[config.mk]
export PLATFORM = asap7
export DESIGN_NAME = md_io_ctrl
export DESIGN_NICKNAME = d
export VERILOG_FILES = /design/src/rtl/md_io_pkg.sv /design/src/rtl/io_port_regs.sv /design/src/rtl/md_io_ctrl.sv
export SDC_FILE = /design/constraint.sdc
export NUM_CORES = 1
export LEC_CHECK = 0
export BUFFER_PORTS_ARGS = -buffer_cell BUFx4_ASAP7_75t_R
export CORE_MARGIN = 2.5
export CORE_UTILIZATION = 40
export CORNER = TC
export DETAILED_ROUTE_END_ITERATION = 6
export GPL_TIMING_DRIVEN = 0
export PLACE_DENSITY = 0.58
export SLEW_MARGIN = 20
export SYNTH_ARGS = -nofsm -noshare
export SYNTH_HDL_FRONTEND = slang
export SYNTH_SLANG_ARGS = --single-unit
[constraint.sdc]
# times in ps, capacitances in fF
create_clock -name clk -period 326 [get_ports clk]
set_clock_uncertainty 10 [all_clocks]
set_input_delay 48.9 -clock clk [delete_from_list [all_inputs] [get_ports clk]]
set_output_delay 48.9 -clock clk [all_outputs]
set_load 2 [all_outputs]
[src/rtl/md_io_pkg.sv]
// Shared constants for the MegaDrive I/O port controller: register indices,
// reset values and the handshake state encoding.
package md_io_pkg;

    localparam logic [3:0] REG_VER    = 4'h0;
    localparam logic [3:0] REG_DATA1  = 4'h1;
    localparam logic [3:0] REG_DATA2  = 4'h2;
    localparam logic [3:0] REG_DATA3  = 4'h3;
    localparam logic [3:0] REG_CTRL1  = 4'h4;
    localparam logic [3:0] REG_CTRL2  = 4'h5;
    localparam logic [3:0] REG_CTRL3  = 4'h6;
    localparam logic [3:0] REG_TXD1   = 4'h7;
    localparam logic [3:0] REG_RXD1   = 4'h8;
    localparam logic [3:0] REG_SCTRL1 = 4'h9;
    localparam logic [3:0] REG_TXD2   = 4'hA;
    localparam logic [3:0] REG_RXD2   = 4'hB;
    localparam logic [3:0] REG_SCTRL2 = 4'hC;
    localparam logic [3:0] REG_TXD3   = 4'hD;
    localparam logic [3:0] REG_RXD3   = 4'hE;
    localparam logic [3:0] REG_SCTRL3 = 4'hF;

    localparam logic [7:0] DATA_RST    = 8'h7F;
    localparam logic [7:0] CTRL_RST    = 8'h00;
    localparam logic [7:0] TXD_RST     = 8'hFF;
    localparam logic [7:0] SCTRL_RST   = 8'h00;
    localparam logic [7:0] SCTRL_WMASK = 8'hF8;

    typedef enum logic [1:0] {
        StIdle,
        StAck,
        StWaitRelease
    } ack_state_e;

endpackage

[src/rtl/io_port_regs.sv]
// Register set for one controller port: DATA/CTRL/TxD/SCTRL storage, DATA read
// assembly, pin drive registers and the TH falling-edge interrupt flag.
module io_port_regs
    import md_io_pkg::*;
(
    input  logic       clk,
    input  logic       reset,
    input  logic [6:0] pins,
    input  logic       wr_data,
    input  logic       wr_ctrl,
    input  logic       wr_txd,
    input  logic       wr_sctrl,
    input  logic       rd_data,
    input  logic [7:0] wdata,
    output logic [7:0] data_rd,
    output logic [7:0] ctrl_rd,
    output logic [7:0] txd_rd,
    output logic [7:0] sctrl_rd,
    output logic [6:0] pin_val,
    output logic [6:0] pin_dir,
    output logic       pending
);

    logic [7:0] data_q, data_d;
    logic [7:0] ctrl_q, ctrl_d;
    logic [7:0] txd_q, txd_d;
    logic [7:0] sctrl_q, sctrl_d;
    logic [6:0] pin_val_q, pin_val_d;
    logic [6:0] pin_dir_q, pin_dir_d;
    logic       th_prev_q, th_prev_d;
    logic       pending_q, pending_d;
    logic       th_set, th_clr;

    always_comb begin
        data_d    = wr_data  ? wdata : data_q;
        ctrl_d    = wr_ctrl  ? wdata : ctrl_q;
        txd_d     = wr_txd   ? wdata : txd_q;
        sctrl_d   = wr_sctrl ? (wdata & SCTRL_WMASK) : sctrl_q;
        pin_val_d = data_q[6:0];
        pin_dir_d = ctrl_q[6:0];
        th_prev_d = pins[6];

        // Falling TH only counts while TH is an input with interrupts enabled.
        th_set    = th_prev_q && !pins[6] && ctrl_q[7] && !ctrl_q[6];
        th_clr    = rd_data || (wr_ctrl && !wdata[7]);
        pending_d = th_set ? 1'b1 : (th_clr ? 1'b0 : pending_q);

        data_rd  = {data_q[7], (data_q[6:0] & ctrl_q[6:0]) | (pins & ~ctrl_q[6:0])};
        ctrl_rd  = ctrl_q;
        txd_rd   = txd_q;
        sctrl_rd = sctrl_q;
    end

    always_ff @(posedge clk) begin
        if (reset) begin
            data_q    <= DATA_RST;
            ctrl_q    <= CTRL_RST;
            txd_q     <= TXD_RST;
            sctrl_q   <= SCTRL_RST;
            pin_val_q <= DATA_RST[6:0];
            pin_dir_q <= CTRL_RST[6:0];
            th_prev_q <= 1'b0;
            pending_q <= 1'b0;
        end else begin
            data_q    <= data_d;
            ctrl_q    <= ctrl_d;
            txd_q     <= txd_d;
            sctrl_q   <= sctrl_d;
            pin_val_q <= pin_val_d;
            pin_dir_q <= pin_dir_d;
            th_prev_q <= th_prev_d;
            pending_q <= pending_d;
        end
    end

    assign pin_val = pin_val_q;
    assign pin_dir = pin_dir_q;
    assign pending = pending_q;

endmodule

[src/rtl/md_io_ctrl.sv]
// CPU-facing MegaDrive I/O register block: bus handshake, address decode,
// version register, three port register sets and the TH interrupt request.
module md_io_ctrl
    import md_io_pkg::*;
#(
    parameter logic [6:0] EXT_PINS = 7'h7F
) (
    input  logic       clk,
    input  logic       reset,
    input  logic       EXPORT,
    input  logic       PAL,
    input  logic       sel,
    input  logic [3:0] addr,
    input  logic       we,
    input  logic [7:0] din,
    output logic [7:0] dout,
    output logic       ack,
    input  logic [6:0] port1_out,
    input  logic [6:0] port2_out,
    output logic [6:0] port1_in,
    output logic [6:0] port1_dir,
    output logic [6:0] port2_in,
    output logic [6:0] port2_dir,
    output logic       hl_irq
);

    ack_state_e state_q, state_d;
    logic [7:0] dout_q, dout_d;
    logic       hl_irq_q, hl_irq_d;
    logic       req;
    logic [7:0] rd_mux;

    logic [6:0] pins     [3];
    logic [7:0] data_rd  [3];
    logic [7:0] ctrl_rd  [3];
    logic [7:0] txd_rd   [3];
    logic [7:0] sctrl_rd [3];
    logic [6:0] pin_val  [3];
    logic [6:0] pin_dir  [3];
    logic [2:0] pending;

    assign pins[0] = port1_out;
    assign pins[1] = port2_out;
    assign pins[2] = EXT_PINS;

    // Reads sample and writes commit in the request cycle; ack follows it.
    assign req = sel && (state_q == StIdle);

    for (genvar p = 0; p < 3; p++) begin : g_port
        localparam logic [3:0] IdxData  = 4'(REG_DATA1 + p);
        localparam logic [3:0] IdxCtrl  = 4'(REG_CTRL1 + p);
        localparam logic [3:0] IdxTxd   = 4'(REG_TXD1 + 3 * p);
        localparam logic [3:0] IdxSctrl = 4'(REG_SCTRL1 + 3 * p);

        io_port_regs u_regs (
            .clk      (clk),
            .reset    (reset),
            .pins     (pins[p]),
            .wr_data  (req && we && (addr == IdxData)),
            .wr_ctrl  (req && we && (addr == IdxCtrl)),
            .wr_txd   (req && we && (addr == IdxTxd)),
            .wr_sctrl (req && we && (addr == IdxSctrl)),
            .rd_data  (req && !we && (addr == IdxData)),
            .wdata    (din),
            .data_rd  (data_rd[p]),
            .ctrl_rd  (ctrl_rd[p]),
            .txd_rd   (txd_rd[p]),
            .sctrl_rd (sctrl_rd[p]),
            .pin_val  (pin_val[p]),
            .pin_dir  (pin_dir[p]),
            .pending  (pending[p])
        );
    end

    always_comb begin
        rd_mux = 8'h00;
        case (addr)
            REG_VER:    rd_mux = {EXPORT, PAL, 1'b1, 1'b0, 4'h0};
            REG_DATA1:  rd_mux = data_rd[0];
            REG_DATA2:  rd_mux = data_rd[1];
            REG_DATA3:  rd_mux = data_rd[2];
            REG_CTRL1:  rd_mux = ctrl_rd[0];
            REG_CTRL2:  rd_mux = ctrl_rd[1];
            REG_CTRL3:  rd_mux = ctrl_rd[2];
            REG_TXD1:   rd_mux = txd_rd[0];
            REG_SCTRL1: rd_mux = sctrl_rd[0];
            REG_TXD2:   rd_mux = txd_rd[1];
            REG_SCTRL2: rd_mux = sctrl_rd[1];
            REG_TXD3:   rd_mux = txd_rd[2];
            REG_SCTRL3: rd_mux = sctrl_rd[2];
            default:    rd_mux = 8'h00;
        endcase
    end

    always_comb begin
        state_d  = state_q;
        dout_d   = req ? rd_mux : 8'h00;
        hl_irq_d = |pending;
        unique case (state_q)
            StIdle:        if (sel) state_d = StAck;
            StAck:         state_d = sel ? StWaitRelease : StIdle;
            StWaitRelease: if (!sel) state_d = StIdle;
            default:       state_d = StIdle;
        endcase
    end

    always_ff @(posedge clk) begin
        if (reset) begin
            state_q  <= StIdle;
            dout_q   <= 8'h00;
            hl_irq_q <= 1'b0;
        end else begin
            state_q  <= state_d;
            dout_q   <= dout_d;
            hl_irq_q <= hl_irq_d;
        end
    end

    assign ack       = (state_q == StAck);
    assign dout      = dout_q;
    assign hl_irq    = hl_irq_q;
    assign port1_in  = pin_val[0];
    assign port1_dir = pin_dir[0];
    assign port2_in  = pin_val[1];
    assign port2_dir = pin_dir[1];

endmodule

[asap7_excerpts/config.mk]
# Some lines of asap7/config.mk
# The design's config.mk overrides what is set with ?=.
export DONT_USE_CELLS          = *x1p*_ASAP7* *xp*_ASAP7*
export DONT_USE_CELLS          += SDF* ICG*
export IO_PLACER_H             ?= M4
export IO_PLACER_V             ?= M5
export MIN_ROUTING_LAYER       ?= M2
export MIN_CLK_ROUTING_LAYER   ?= M4
export MAX_ROUTING_LAYER       ?= M7
[asap7_excerpts/tech.lef]
# Some lines of asap7/lef/asap7_tech_1x_201209.lef
LAYER M1
  TYPE ROUTING ;
  DIRECTION VERTICAL ;
  PITCH 0.036 ;
  WIDTH 0.018 ;
END M1
LAYER M2
  TYPE ROUTING ;
  DIRECTION HORIZONTAL ;
  WIDTH 0.018 ;
  PITCH 0.045 0.036 ;
END M2
LAYER M3
  TYPE ROUTING ;
  DIRECTION VERTICAL ;
  PITCH 0.036 ;
  WIDTH 0.018 ;
END M3
LAYER M4
  TYPE ROUTING ;
  DIRECTION HORIZONTAL ;
  PITCH 0.048 ;
  WIDTH 0.024 ;
END M4
LAYER M5
  TYPE ROUTING ;
  DIRECTION VERTICAL ;
  PITCH 0.048 ;
  WIDTH 0.024 ;
END M5
LAYER M6
  TYPE ROUTING ;
  DIRECTION HORIZONTAL ;
  PITCH 0.064 ;
  WIDTH 0.032 ;
END M6
LAYER M7
  TYPE ROUTING ;
  DIRECTION VERTICAL ;
  PITCH 0.064 ;
  WIDTH 0.032 ;
  TYPE ROUTING ;
  DIRECTION VERTICAL ;
END M7
# Some lines of asap7/lef/asap7sc7p5t_28_R_1x_220121a.lef
SITE asap7sc7p5t
  CLASS CORE ;
  SIZE 0.054 BY 0.270 ;
END asap7sc7p5t
[asap7_excerpts/setRC.tcl]
# Some lines of asap7/setRC.tcl
# kohm/um and fF/um, for estimates until the routed wires are extracted.
set_layer_rc -layer M2 -resistance 4.62311E-02 -capacitance 1.84542E-01
set_layer_rc -layer M3 -resistance 3.63251E-02 -capacitance 1.53955E-01
set_layer_rc -layer M4 -resistance 2.03083E-02 -capacitance 1.89434E-01
set_layer_rc -layer M5 -resistance 1.93005E-02 -capacitance 1.71593E-01
set_layer_rc -layer M6 -resistance 1.18619E-02 -capacitance 1.76146E-01
set_layer_rc -layer M7 -resistance 1.25311E-02 -capacitance 1.47030E-01
set_wire_rc -signal -resistance 3.23151E-02 -capacitance 1.73323E-01
set_wire_rc -clock -resistance 5.13971E-02 -capacitance 1.44549E-01
[asap7_excerpts/cells.lib]
/* An excerpt, not the whole library; the values are those that the flow read. Cells: for some kinds
   of gate, the type with the most instances after synthesis (run 1). Some cells of the worst setup
   path after synthesis (run 1) are included. Delay tables are given for some arcs of that path.
   Further tables are examples, with their first few index points only. Units and nominal
   conditions, the same in each file, are given once. Everything else is left out. */
/* asap7/lib/NLDM/asap7sc7p5t_AO_RVT_TT_nldm_211120.lib.gz */
library (asap7sc7p5t_AO_RVT_TT_nldm_211120) {
  delay_model : table_lookup;
  capacitive_load_unit (1,ff);
  leakage_power_unit : "1pW";
  time_unit : "1ps";
  voltage_unit : "1V";
  nom_temperature : 25;
  nom_voltage : 0.7;
  operating_conditions (PVT_0P7V_25C) {
    process : 1;
    temperature : 25;
    voltage : 0.7;
  }
  cell (AO21x1_ASAP7_75t_R) {
    area : 0.08748;
    leakage_power () {
      value : 121.333;
    }
    pin (Y) {
      direction : output;
      function : "(A1 * A2) + (B)";
    }
    pin (A1) {
      direction : input;
      capacitance : 0.556025;
    }
    pin (A2) {
      direction : input;
      capacitance : 0.57002;
    }
    pin (B) {
      direction : input;
      capacitance : 0.570737;
    }
  }
}
/* asap7/lib/NLDM/asap7sc7p5t_INVBUF_RVT_TT_nldm_220122.lib.gz */
library (asap7sc7p5t_INVBUF_RVT_TT_nldm_211120) {
  lu_table_template (delay_template_7x7_x1) {
    variable_1 : input_net_transition;
    variable_2 : total_output_net_capacitance;
  }
  cell (BUFx6f_ASAP7_75t_R) {
    area : 0.1458;
    pin (Y) {
      direction : output;
      function : "A";
      timing () {
        related_pin : "A";
        timing_sense : positive_unate;
        timing_type : combinational;
        cell_fall (delay_template_7x7_x1) {
          index_1 ("5, 10, 20, 40, 80, 160, 320");
          index_2 ("2.88, 5.76, 11.52, 23.04, 46.08, 92.16, 184.32");
          values ( \
            "15.8558, 18.1043, 21.8641, 28.5753, 41.4033, 66.7055, 117.228", \
            "17.6858, 19.9362, 23.7036, 30.4251, 43.2495, 68.5685, 119.083", \
            "21.2604, 23.4789, 27.2467, 33.9522, 46.7578, 72.028, 122.543", \
            "27.2737, 29.6023, 33.501, 40.2615, 53.0502, 78.4474, 128.971", \
            "35.5785, 38.1133, 42.1747, 49.1103, 61.9839, 87.2891, 137.748", \
            "46.8189, 49.6562, 54.0969, 61.3466, 74.2953, 99.6163, 150.213", \
            "62.2754, 65.5446, 70.569, 78.3292, 91.6669, 116.761, 167" \
          );
        }
      }
    }
    pin (A) {
      direction : input;
      capacitance : 1.20287;
    }
  }
  cell (INVx1_ASAP7_75t_R) {
    area : 0.04374;
    leakage_power () {
      value : 51.1588;
    }
    pin (Y) {
      direction : output;
      function : "!A";
    }
    pin (A) {
      direction : input;
      capacitance : 0.619928;
    }
  }
}
/* asap7/lib/NLDM/asap7sc7p5t_SEQ_RVT_TT_nldm_220123.lib */
library (asap7sc7p5t_SEQ_RVT_TT_nldm_220123) {
  power_lut_template (passive_power_template_7x1) {
    variable_1 : input_transition_time;
  }
  cell (DFFHQNx1_ASAP7_75t_R) {
    area : 0.2916;
    leakage_power () {
      value : 229.737;
    }
    pin (QN) {
      direction : output;
      function : "IQN";
    }
    pin (CLK) {
      direction : input;
      capacitance : 0.474736;
      internal_power () {
        when : "(!D * !QN)";
        fall_power (passive_power_template_7x1) {
          index_1 ("5, 10");
          values ( \
            "0.573837, 0.570405" \
          );
        }
      }
    }
    pin (D) {
      direction : input;
      capacitance : 0.558822;
    }
    ff (IQN,IQNN) {
      clocked_on : "CLK";
      next_state : "!D";
    }
  }
}
/* asap7/lib/NLDM/asap7sc7p5t_SIMPLE_RVT_TT_nldm_211120.lib.gz */
library (asap7sc7p5t_SIMPLE_RVT_TT_nldm_211120) {
  lu_table_template (delay_template_7x7_x1) {
    variable_1 : input_net_transition;
    variable_2 : total_output_net_capacitance;
  }
  power_lut_template (power_template_7x7_x1) {
    variable_1 : input_transition_time;
    variable_2 : total_output_net_capacitance;
  }
  cell (NAND2x1_ASAP7_75t_R) {
    area : 0.08748;
    leakage_power () {
      value : 91.2355;
    }
    pin (Y) {
      direction : output;
      function : "(!A) + (!B)";
      internal_power () {
        related_pin : "B";
        rise_power (power_template_7x7_x1) {
          index_1 ("5, 10");
          index_2 ("0.72, 1.44");
          values ( \
            "0.193895, 0.201608", \
            "0.186267, 0.19231" \
          );
        }
      }
    }
    pin (A) {
      direction : input;
      capacitance : 0.990183;
    }
    pin (B) {
      direction : input;
      capacitance : 0.990331;
    }
  }
  cell (OR2x2_ASAP7_75t_R) {
    area : 0.08748;
    pin (Y) {
      direction : output;
      function : "(A) + (B)";
      timing () {
        related_pin : "B";
        timing_sense : positive_unate;
        timing_type : combinational;
        cell_fall (delay_template_7x7_x1) {
          index_1 ("5, 10, 20, 40, 80, 160, 320");
          index_2 ("1.44, 2.88, 5.76, 11.52, 23.04, 46.08, 92.16");
          values ( \
            "22.7402, 26.1801, 31.8515, 41.8772, 60.9155, 98.477, 173.418", \
            "24.0987, 27.5225, 33.2169, 43.2571, 62.3079, 99.8879, 174.817", \
            "27.3217, 30.7461, 36.4453, 46.491, 65.5452, 103.114, 178.033", \
            "33.2661, 36.7419, 42.4701, 52.54, 71.5134, 109.112, 184.046", \
            "41.655, 45.286, 51.1951, 61.4608, 80.6826, 118.15, 193.069", \
            "53.1033, 57.0376, 63.2255, 73.6393, 92.5639, 130.781, 205.428", \
            "68.0405, 72.4828, 79.3239, 90.0236, 109.318, 146.76, 221.716" \
          );
        }
      }
    }
    pin (A) {
      direction : input;
      capacitance : 0.506717;
    }
    pin (B) {
      direction : input;
      capacitance : 0.520764;
    }
  }
  cell (OR3x1_ASAP7_75t_R) {
    area : 0.08748;
    leakage_power () {
      value : 98.7865;
    }
    pin (Y) {
      direction : output;
      function : "(A) + (B) + (C)";
    }
    pin (A) {
      direction : input;
      capacitance : 0.591509;
    }
    pin (B) {
      direction : input;
      capacitance : 0.553062;
    }
    pin (C) {
      direction : input;
      capacitance : 0.553348;
    }
  }
}
# ---- Word-level counts from Yosys, hierarchy flattened
# Cells that the tools add are included.
dict set report classes {
  n_reduce_logical 40
  n_eq_ne 16
  mul 0
  div 0
  bitwise_logic 12
  add_sub_neg 0
  mux 9
  shift 0
  n_lt_le_gt_ge 0
}
# op count
set op_table {}
lappend op_table {{$pmux 8 s13} 1}
lappend op_table {{$and 7x7->7} 5}
lappend op_table {{$logic_and 1x1->1} 25}
lappend op_table {{$not 7->7} 3}
lappend op_table {{$or 7x7->7} 3}
lappend op_table {{$eq 4x4->1 const B} 5}
lappend op_table {{$eq 4x3->1 const B} 4}
lappend op_table {{$eq 4x2->1 const B} 2}
lappend op_table {{$logic_not 1->1} 6}
lappend op_table {{$mux 2} 3}
lappend op_table {{$pmux 2 s3} 1}
lappend op_table {{$eq 4x1->1 const B} 1}
lappend op_table {{$logic_not 4->1} 1}
lappend op_table {{$mux 1} 4}
lappend op_table {{$ne 2x2->1 const B} 2}
lappend op_table {{$reduce_bool 2->1} 2}
lappend op_table {{$reduce_or 2->1} 2}
lappend op_table {{$eq 2x1->1 const B} 1}
lappend op_table {{$eq 2x2->1 const B} 1}
lappend op_table {{$logic_not 2->1} 1}
lappend op_table {{$logic_or 1x1->1} 2}
lappend op_table {{$reduce_and 2->1} 1}
lappend op_table {{$not 1->1} 1}
dict set report word_totals {
  input_bits 32
  out_inout_bits 38
  elab_cells 100
  mem_bits_rw 0
  n_memories 0
  rom_bits 0
  latchBits 0
  regBits 130
}

# ---- Depth between registers and ports, before layout
# Gate-level depths: netlist (run 1).
dict set report depth {
  ltp_word 8
  depth_mapped 8
  ltp_nobuf 5
}

# ---- Hierarchy
# A second synthesis (run 1) with hierarchy kept.
dict set report unflattened {
  cells_unflattened 831
  area_unflattened_um2 101.739
}
# mod area_each_um2 n_inst cells_each seq_area_each_um2
set modules_own_cells {}
lappend modules_own_cells {io_port_regs 26.638 3 213 13.122}
lappend modules_own_cells {md_io_ctrl 21.826 1 192 3.208}

# ---- Worst setup path before layout (run 1)
# Ideal clock, no wire load.
dict set report synth_timing {
  path_kind {input port to flip-flop}
  startpoint {input addr[0]}
  endpoint {register g_port[0].u_regs.ctrl_q[6]}
  cell_stages 8
  slack_ps 53.6
  required_ps 295.9
  n_path_buf 3
  t_arrival_ps 242.2
  setup_ps 20.1
  cell_sequence {BUFx6f > OR2x6 > OR3x1 > OR2x2 > BUFx6f > BUFx12f > NAND2x1 > OA211x2}
}
dict set report synth_between {
  elab_chain_len 2
}
# item line_no
set synth_rtl {}
lappend synth_rtl {{start, declared} md_io_ctrl.sv:13} ;# input logic [3:0] addr,
lappend synth_rtl {{$eq 4x3->1} md_io_ctrl.sv:60} ;# .wr_ctrl (req && we && (addr == IdxCtrl)),
lappend synth_rtl {{$logic_and 1x1->1} md_io_ctrl.sv:60}
lappend synth_rtl {{end signal, assigned} io_port_regs.sv:66} ;# ctrl_q <= ctrl_d;
lappend synth_rtl {{end, declared} io_port_regs.sv:25} ;# logic [7:0] ctrl_q, ctrl_d;
# Every way passes these cells.
# A chain may end at the register's enable or synchronous reset.

# ---- Worst setup path in the final report (run 1)
dict set report layout_timing {
  startpoint {register state_q[1]}
  endpoint {register g_port[0].u_regs.txd_q[7]}
}
dict set report layout_between {
  elab_chain_len 4
}
# item line_no
set layout_rtl {}
lappend layout_rtl {{start, declared} md_io_ctrl.sv:27} ;# ack_state_e state_q, state_d;
lappend layout_rtl {{start signal, assigned} md_io_ctrl.sv:109} ;# state_q <= StIdle;
lappend layout_rtl {{start signal, assigned} md_io_ctrl.sv:113} ;# state_q <= state_d;
lappend layout_rtl {{$logic_not 2->1} md_io_ctrl.sv:47} ;# assign req = sel && (state_q == StIdle);
lappend layout_rtl {{$logic_and 1x1->1} md_io_ctrl.sv:47}
lappend layout_rtl {{$logic_and 1x1->1 (2 in series)} md_io_ctrl.sv:61} ;# .wr_txd (req && we && (addr == IdxTxd)),
lappend layout_rtl {{end signal, assigned} io_port_regs.sv:67} ;# txd_q <= txd_d;
lappend layout_rtl {{end, declared} io_port_regs.sv:26} ;# logic [7:0] txd_q, txd_d;
# Every way passes these cells.

# ---- The excerpt's cells in the synthesized netlist (run 1)
# cell_type count area_um2
set synth_cell_usage {}
lappend synth_cell_usage {DFFHQNx1 130 37.908}
lappend synth_cell_usage {NAND2x1 119 10.410}
lappend synth_cell_usage {AO21x1 56 4.899}
lappend synth_cell_usage {OR3x1 54 4.724}
lappend synth_cell_usage {INVx1 54 2.362}
lappend synth_cell_usage {OR2x2 22 1.925}
lappend synth_cell_usage {BUFx6f 7 1.021}
lappend synth_cell_usage {{types not in the excerpt (23)} 218 22.964}
lappend synth_cell_usage {{all cells} 660 86.212}

# ---- Cell delays on the worst setup path before layout (run 1)
# Ideal clock, no wire load.
dict set report synth_launch {
  path_kind {input port to flip-flop}
  input_arrival_ps 48.9
}
# cell_type arc edges input_slew_ps load_fF arc_delay_ps
set synth_arcs {}
lappend synth_arcs {BUFx6f {A -> Y} {fall -> fall} 0.0 6.99 17.1}
lappend synth_arcs {OR2x6 {B -> Y} {fall -> fall} 12.6 3.66 28.6}
lappend synth_arcs {OR3x1 {C -> Y} {fall -> fall} 12.3 3.22 40.3}
lappend synth_arcs {OR2x2 {B -> Y} {fall -> fall} 28.3 1.20 29.2}
lappend synth_arcs {BUFx6f {A -> Y} {fall -> fall} 10.8 8.28 21.9}
lappend synth_arcs {BUFx12f {A -> Y} {fall -> fall} 14.1 6.52 19.9}
lappend synth_arcs {NAND2x1 {B -> Y} {fall -> rise} 9.1 0.39 8.5}
lappend synth_arcs {OA211x2 {B -> Y} {rise -> rise} 19.8 0.56 28.0}
dict set report synth_capture {
  t_arrival_ps 242.2
  required_ps 295.9
  slack_ps 53.6
}

==> results.cfg, run 1 <==
[synth]
synth-seq-cells = 130
synth_comb_area_leader = simple AND/OR/NAND/NOR gates
synth_cells = 660
yosysSeqAreaShare = 0.4397
synth_compound_area_frac = 0.2104
synth_ff_type = DFFHQNx1
synth_xor_area_frac = 0.003721
yosysUniqueCellTypes = 30
synth_warnings = 1
synthAdderAreaFrac = 0
synth-simple-area-share = 0.2601
async_flop_share = 0
syn_area_um2 = 86.21
syn_avg_cell_area_um2 = 0.1306
synth_nets = 692

[route]
wl_m3_mm = 1.042
routed_wl_mm = 2.257
final_antenna_net_count = 0
dr.pass1.iters = 4
wl_m2_um = 917
route.detailed.drc = 0
vias = 6194
vias_per_cell = 7.152
wl_per_cell_um = 2.606
wl_m4_um = 191
drt-initial-drc-count = 158

[critical_path]
path_class = reg2reg
reg2reg_from = state_q[1]$_SDFFE_PP0P_
endpoint_kind = flip-flop
cp_cell_sequence = AND3x1 > NAND2x1 > BUFx6f > OR3x2 > BUFx4f > OR2x2 > AO21x2
reg2reg_depth = 7
cpPeakStageDelay_ps = 60
rrSetupSlack_ps = 20
cp-startpoint = state_q[1]$_SDFFE_PP0P_
required_ps = 393
worstPathArrival_ps = 373
critPathBufInv = 2
critical_path.max_fanout = 10
cp_top_family = simple AND/OR/NAND/NOR gates
worst_path_max_delay_cell = DFFHQNx1
crit_path_start_kind = flip-flop
r2r-end = g_port[0].u_regs.txd_rd[7]$_SDFFE_PP1P_

[hold_path]
holdCritStartpoint = din[0]
hold_path_class = in2reg
min_delay_path_depth = 2
hold_end = g_port[2].u_regs.ctrl_rd[0]$_SDFFE_PP0P_

[global_route]
grt_pass1_vias = 5662
grt_pass1_wl_mm = 3.320
grt_max_degree = 17
track_usage = 0.06956
gr-total-overflow = 0

[pwr]
power.leakage_nw = 103.6
ir_drop_mv = 4.182
fin_total_pwr_w = 0.001174
p_per_area_mw_per_mm2 = 11450

[timing]
fin_crit_ps = 305.9
grt_setup_unrepaired = no
worstMarginPinSlew_ps = 111.1
relSlewSlack = 0.6527
finalHoldViolCount = 0
drv_slew = 0
setup_viol = 0
fin_crit_sh = 0.9384
fin_setup_tns_ps = 0
max_freq_mhz = 3269

[floorplanning]
initial_core_util = 0.4117
num_rows = 53
die_w_um = 19.68
die_h_um = 19.68
die_area_um2 = 387.3
core-area_um2 = 209.4
io_pins = 70

[clocking]
cts_made_buffers = 17
cts_max_level = 4
clk_path_buf_depth = 2
cts_tree = built
clock_sinks = 130
path_clk_slew_ps = 17
cts_resized = 0
cts-root-buf = BUFx4
insertion_delay_ps = 85

[cells_and_area]
drive_above_1_share = 0.3816
syn_to_final_growth_pct = 18.96
finalNetCount = 779
antenna_cells = 0
final_util = 0.4897
fill_cells = 990

[place]
dp_hpwl_mm = 1.680
io_buffers = 62
gp_congestion = 0.5745

[job]
drv_cap = 0

[outcome]
status = completed
## cell usage after synthesis, types with 3 or more instances
master | number | share of area
OA22x2 | 20 | 0.034
BUFx3 | 5 | 0.0051
AND4x1 | 3 | 0.0036
NAND2x1 | 119 | 0.12
AO21x1 | 56 | 0.057
NOR2x1 | 15 | 0.015
AOI21x1 | 10 | 0.014
OA21x2 | 22 | 0.026
OR2x2 | 22 | 0.022
BUFx6f | 7 | 0.012
AND3x1 | 5 | 0.0051
AND2x2 | 12 | 0.012
OR3x1 | 54 | 0.055
OA222x2 | 5 | 0.010
OA211x2 | 45 | 0.061
DFFHQNx1 | 130 | 0.44
OR4x1 | 16 | 0.019
INVx1 | 54 | 0.027
BUFx2 | 40 | 0.034
OAI21x1 | 5 | 0.0068
## repair_timing
item	CTS	global route
endpoints found under the hold margin	5	1
hold buffers	5	1
setup buffers	0	0
## metal layers
metal | GRT usage | vias up
M1 | - | 2405
M2 | 0.1605 | 3362
M3 | 0.1339 | 355
M4 | 0.01796 | 70
M5 | 0.02615 | 2
M6 | 0 | 0
M7 | 0 | -
## final cells by class
cell class              count  area, µm²  share of cell area
clock inverters             5     0.4957            0.004834
well taps                 106      3.091             0.03014
multi-input cells         418      40.88              0.3986
plain buffers              55      4.870             0.04748
inverters                  57      2.552             0.02488
repair buffers             68      6.765             0.06597
clock buffers              27      5.992             0.05843
flip-flops and latches    130      37.91              0.3696
## metrics by stage
| stage | setup slack (ps) | std cells | instance area [µm²] | hold slack, ps |
|---|---|---|---|---|
| after floorplan | 53.63 | 660 | 86.21 | 40.75 |
| after global placement | 15.98 | 828 | 95.63 | 43.28 |
| after detailed placement | 13.66 | 828 | 95.63 | 43.56 |
| after CTS | 21.79 | 865 | 102.5 | 0.3791 |
| after global routing | 11.00 | 866 | 102.6 | 0.1220 |
| final | 20.08 | 866 | 102.6 | 2.285 |
## worst register-to-register path: cells and delay by family (launching register included)
kind | cells | stage delay [ps]
simple gates | 4 | 139
flops | 1 | 60
compound gates | 1 | 23
buf+inv | 2 | 67
## worst max path at each step
stage | endpoint | slack [ps] | cells past startpoint
2_1_floorplan | g_port[0].u_regs.ctrl_rd[6]$_SDFFE_PP0P_ | 54 | 8
3_3_place_gp | g_port[2].u_regs.ctrl_rd[6]$_SDFFE_PP0P_ | 16 | 8
3_5_place_dp | g_port[2].u_regs.ctrl_rd[5]$_SDFFE_PP0P_ | 14 | 8
4_1_cts | g_port[0].u_regs.txd_rd[7]$_SDFFE_PP1P_ | 22 | 7
5_1_grt | g_port[0].u_regs.txd_rd[7]$_SDFFE_PP1P_ | 11 | 7
6_report | g_port[0].u_regs.txd_rd[7]$_SDFFE_PP1P_ | 20 | 7
## state kept, by name (all words and copies together), names as in the netlist
| register | cells |
|---|---|
| g_port.u_regs.ctrl_rd | 24 |
| g_port.u_regs.data_q | 24 |
| g_port.u_regs.txd_rd | 24 |
| g_port.u_regs.sctrl_rd | 15 |
| g_port.u_regs.pin_dir | 14 |
| g_port.u_regs.pin_val | 14 |
| dout | 8 |
| g_port.u_regs.pending | 2 |
| g_port.u_regs.th_prev_q | 2 |
| state_q | 2 |
| hl_irq | 1 |
## where the power goes
group | switching [W] | total (W) | internal [W]
sequential | 0.00000406 | 0.000485 | 0.000481
combinational | 0.0000497 | 0.0000894 | 0.0000396
clock | 0.000205 | 0.000600 | 0.000395
total | 0.000259 | 0.00117 | 0.000915
## cells by family (layout without fill, tap and decap cells)
group,Yosys count,in the layout
AOI/OAI and AO/OA,165,165
and+or+nand+nor,251,251
xor gates and xnor gates,2,2
DFF,130,130
buffers and inverters,112,212
## layout by cell type, fill, tap and decap left out, types with 7 or more instances in the layout
master	netlist	layout
DFFHQNx1	130	130
NAND2x1	119	119
BUFx4	0	63
AO21x1	56	56
INVx1	54	54
OR3x1	54	54
BUFx2	40	48
OA211x2	45	45
OR2x2	22	22
OA21x2	22	22
OA22x2	20	20
BUFx10	0	19
OR4x1	16	16
NOR2x1	15	15
AND2x2	12	12
AOI21x1	10	10
BUFx6f	7	7
Power figures use the tool's default switching activity.
==> run 2: changes to the inputs <==
--- a/config.mk
+++ b/config.mk
@@ -5,13 +5,14 @@
 export SDC_FILE = /design/constraint.sdc
 export NUM_CORES = 1
 export LEC_CHECK = 0
+export ABC_AREA = 1
 export BUFFER_PORTS_ARGS = -buffer_cell BUFx4_ASAP7_75t_R
 export CORE_MARGIN = 2.5
 export CORE_UTILIZATION = 40
 export CORNER = TC
 export DETAILED_ROUTE_END_ITERATION = 6
 export GPL_TIMING_DRIVEN = 0
-export PLACE_DENSITY = 0.58
+export PLACE_DENSITY = 0.57
 export SLEW_MARGIN = 20
 export SYNTH_ARGS = -nofsm -noshare
 export SYNTH_HDL_FRONTEND = slang
==> run 2 against run 1 <==
Effect of this change: design area grew 11%; total power shrank 3.1%; final cell count grew 12%; critical path depth is the same; sequential cell count is the same; combinational power grew 19%; critical endpoint is now g_port[2].u_regs.data_q[6]$_SDFFE_PP1P_; largest cell class unchanged.
==> results.cfg, run 2 <==
[outcome]
status = completed

[synth]
syn_avg_cell_area_um2 = 0.1291
syn_area_um2 = 97.21
synth.top_cell.area_share = 0.3900
synth_largest_area_cell = DFFHQNx1
async_flop_share = 0
synth_ff_type = DFFHQNx1
yosys-top-cells-count = DFFHQNx1, NAND2x1, NOR2x1, INVx1, AOI21x1
yosysUniqueCellTypes = 28
synth_warnings = 1
synth_cells = 753
synth-seq-cells = 130
ys_top_cells_by_area = DFFHQNx1, NAND2x1, NOR2x1, AOI21x1, NOR3x1
yosysMostFrequentCell = DFFHQNx1
yosysSeqAreaShare = 0.3900
synth_nets = 785

[clocking]
insertion_delay_ps = 87
cts_tree = built
cts_made_buffers = 17
cts-root-buf = BUFx4
path_clk_slew_ps = 16
cts_max_level = 4
clk_path_buf_depth = 2
clock_sinks = 130

[pwr]
p_per_area_mw_per_mm2 = 9972
seqPwrFrac = 0.427
p_int_w = 0.0008437
power.leakage_nw = 106.0
sw_frac_of_total = 0.2582
p_comb_frac = 0.093
power_switching_w = 0.0002937
clkPwrFrac = 0.480
ir_drop_mv = 2.825

[critical_path]
critical_path.max_fanout = 10
cp_cell_sequence = AND2x2 > NAND3x2 > BUFx6f > NOR2x1 > BUFx3 > AND2x2 > OR3x1
worst_path_max_delay_cell = DFFHQNx1
reg2reg_from = state_q[0]$_SDFFE_PP0P_
path_class = reg2reg
cp-startpoint = state_q[0]$_SDFFE_PP0P_
cpPeakStageDelay_ps = 59
reg2reg_depth = 7
worstPathArrival_ps = 349
required_ps = 395
critPathMostFrequentCell = AND2x2
crit_path_start_kind = flip-flop
endpoint_kind = flip-flop

[place]
dp_hpwl_mm = 1.800
pre_cts_slack_ps = -4.622
gp_congestion = 0.5589
io_buffers = 61
placed_area_um2 = 106.7

[floorplanning]
die_w_um = 20.59
num_rows = 56
core-area_um2 = 234.3
io_pins = 70
die_h_um = 20.59
die_area_um2 = 423.9
initial_core_util = 0.4148

[timing]
max_freq_mhz = 3568
worstMarginPinSlew_ps = 105.9
fin_crit_sh = 0.8598
grt_setup_unrepaired = no
setup_ws_ps = 45.70
finalHoldViolCount = 0
relSlewSlack = 0.6692
setup_viol = 0
fin_crit_ps = 280.3
drv_slew = 0
finalHoldWorstSlack_ps = 4.916

[cells_and_area]
fin_area_um2 = 114.1
final_cell_mix = DFFHQNx1, NOR2x1, NAND2x1, INVx1, BUFx4
drive_above_1_share = 0.2904
finalNetCount = 880
antenna_cells = 0
syn_to_final_growth_pct = 17.35
layout_commonest_cell = DFFHQNx1

[route]
vias_per_cell = 6.473
drt-initial-drc-count = 137
dr.pass1.iters = 3
wl_m4_um = 171
wl_per_cell_um = 2.419
route.detailed.drc = 0
wl_m3_mm = 1.129
wl_m2_um = 984
routed_wl_mm = 2.354
vias = 6298
top_layer_used = M5
final_antenna_net_count = 0

[global_route]
grt_pass1_vias = 5933
grt_max_degree = 17
track_usage = 0.06672
gr-total-overflow = 0
grt_pass1_wl_mm = 3.474

[hold_path]
hold_path_class = in2reg
min_delay_path_depth = 2
holdCritStartpoint = din[7]

[job]
drv_cap = 0
## run 2: cell count changes after synthesis, sizes merged, moves of 14 or more
cell	change
AND2	+33
AO21	-40
AOI21	+39
INV	+33
NAND2	-14
NAND3	+33
NOR2	+87
NOR3	+34
OA211	-44
OA22	-20
OR2	-23
OR4	-16
## run 2: cells by family (layout without fill, tap and decap cells)
family                 Yosys count  in the layout  synth area share
buffers and inverters          133            241           0.08190
flip-flops                     130            130            0.3900
AND/OR/NAND/NOR                369            369            0.3909
AO/OA/AOI/OAI                  121            121            0.1372
## run 2: worst paths after layout
path / to / slack [ps]
setup / recovery: g_port[2].u_regs.data_q[6]$_SDFFE_PP1P_ / 46
hold / removal: g_port[0].u_regs.sctrl_rd[7]$_SDFFE_PP0P_ / 5
setup reg to reg: g_port[2].u_regs.data_q[6]$_SDFFE_PP1P_ / 46
hold reg to reg: hl_irq$_SDFF_PP0_ / 39
## run 2: final cells by class
class / count / area (µm²)
plain buffers: 43 / 3.791
inverters: 90 / 4.184
repair buffers: 76 / 7.421
clock inverters: 10 / 1.400
flip-flops and latches: 130 / 37.91
well taps: 112 / 3.266
fillers: 1176 / 120.3
multi-input cells: 490 / 51.34
clock buffers: 22 / 4.768
## run 2: per-stage QoR
stage | setup TNS [ps] | total power (W) | instances | utilization
floorplan | 0 | 0.0005761 | 753 | -
global placement | 0 | 0.0006030 | 926 | 0.4553
detailed placement | -41.68 | 0.0006037 | 926 | 0.4553
CTS | 0 | 0.001137 | 967 | 0.4845
global route | 0 | 0.001158 | 973 | 0.4868
finish | 0 | 0.001138 | 973 | 0.4868
## run 2: worst max-delay path: cells and delay by family (launching register included)
| kind | cells | cell delay [ps] |
|---|---|---|
| flops | 1 | 59 |
| buf+inv | 2 | 65 |
| simple gates | 5 | 136 |
## run 2: power by group through the flow
stage | Clock (W) | Combinational (W) | Sequential (W)
floorplan | 0 | 0.0000754 | 0.000501
global placement | 0 | 0.000101 | 0.000502
detailed placement | 0 | 0.000102 | 0.000502
CTS | 0.000547 | 0.000104 | 0.000487
global route | 0.000562 | 0.000110 | 0.000486
finish | 0.000546 | 0.000106 | 0.000486
## run 2: layer usage
layer,vias up,track usage
M7,-,0
M6,0,0
M5,0,0.01770
M4,61,0.02198
M3,253,0.1346
M2,3408,0.1486
M1,2576,-
## run 2: repair_timing
| item | CTS | global route |
|---|---|---|
| hold endpoints to repair | 17 | 5 |
| resized for setup | 1 | 0 |
| hold buffers | 9 | 3 |
| gates cloned | 0 | 0 |
| setup buffers | 0 | 3 |
| setup endpoints to repair | 12 | 15 |
| pin swaps | 0 | 1 |
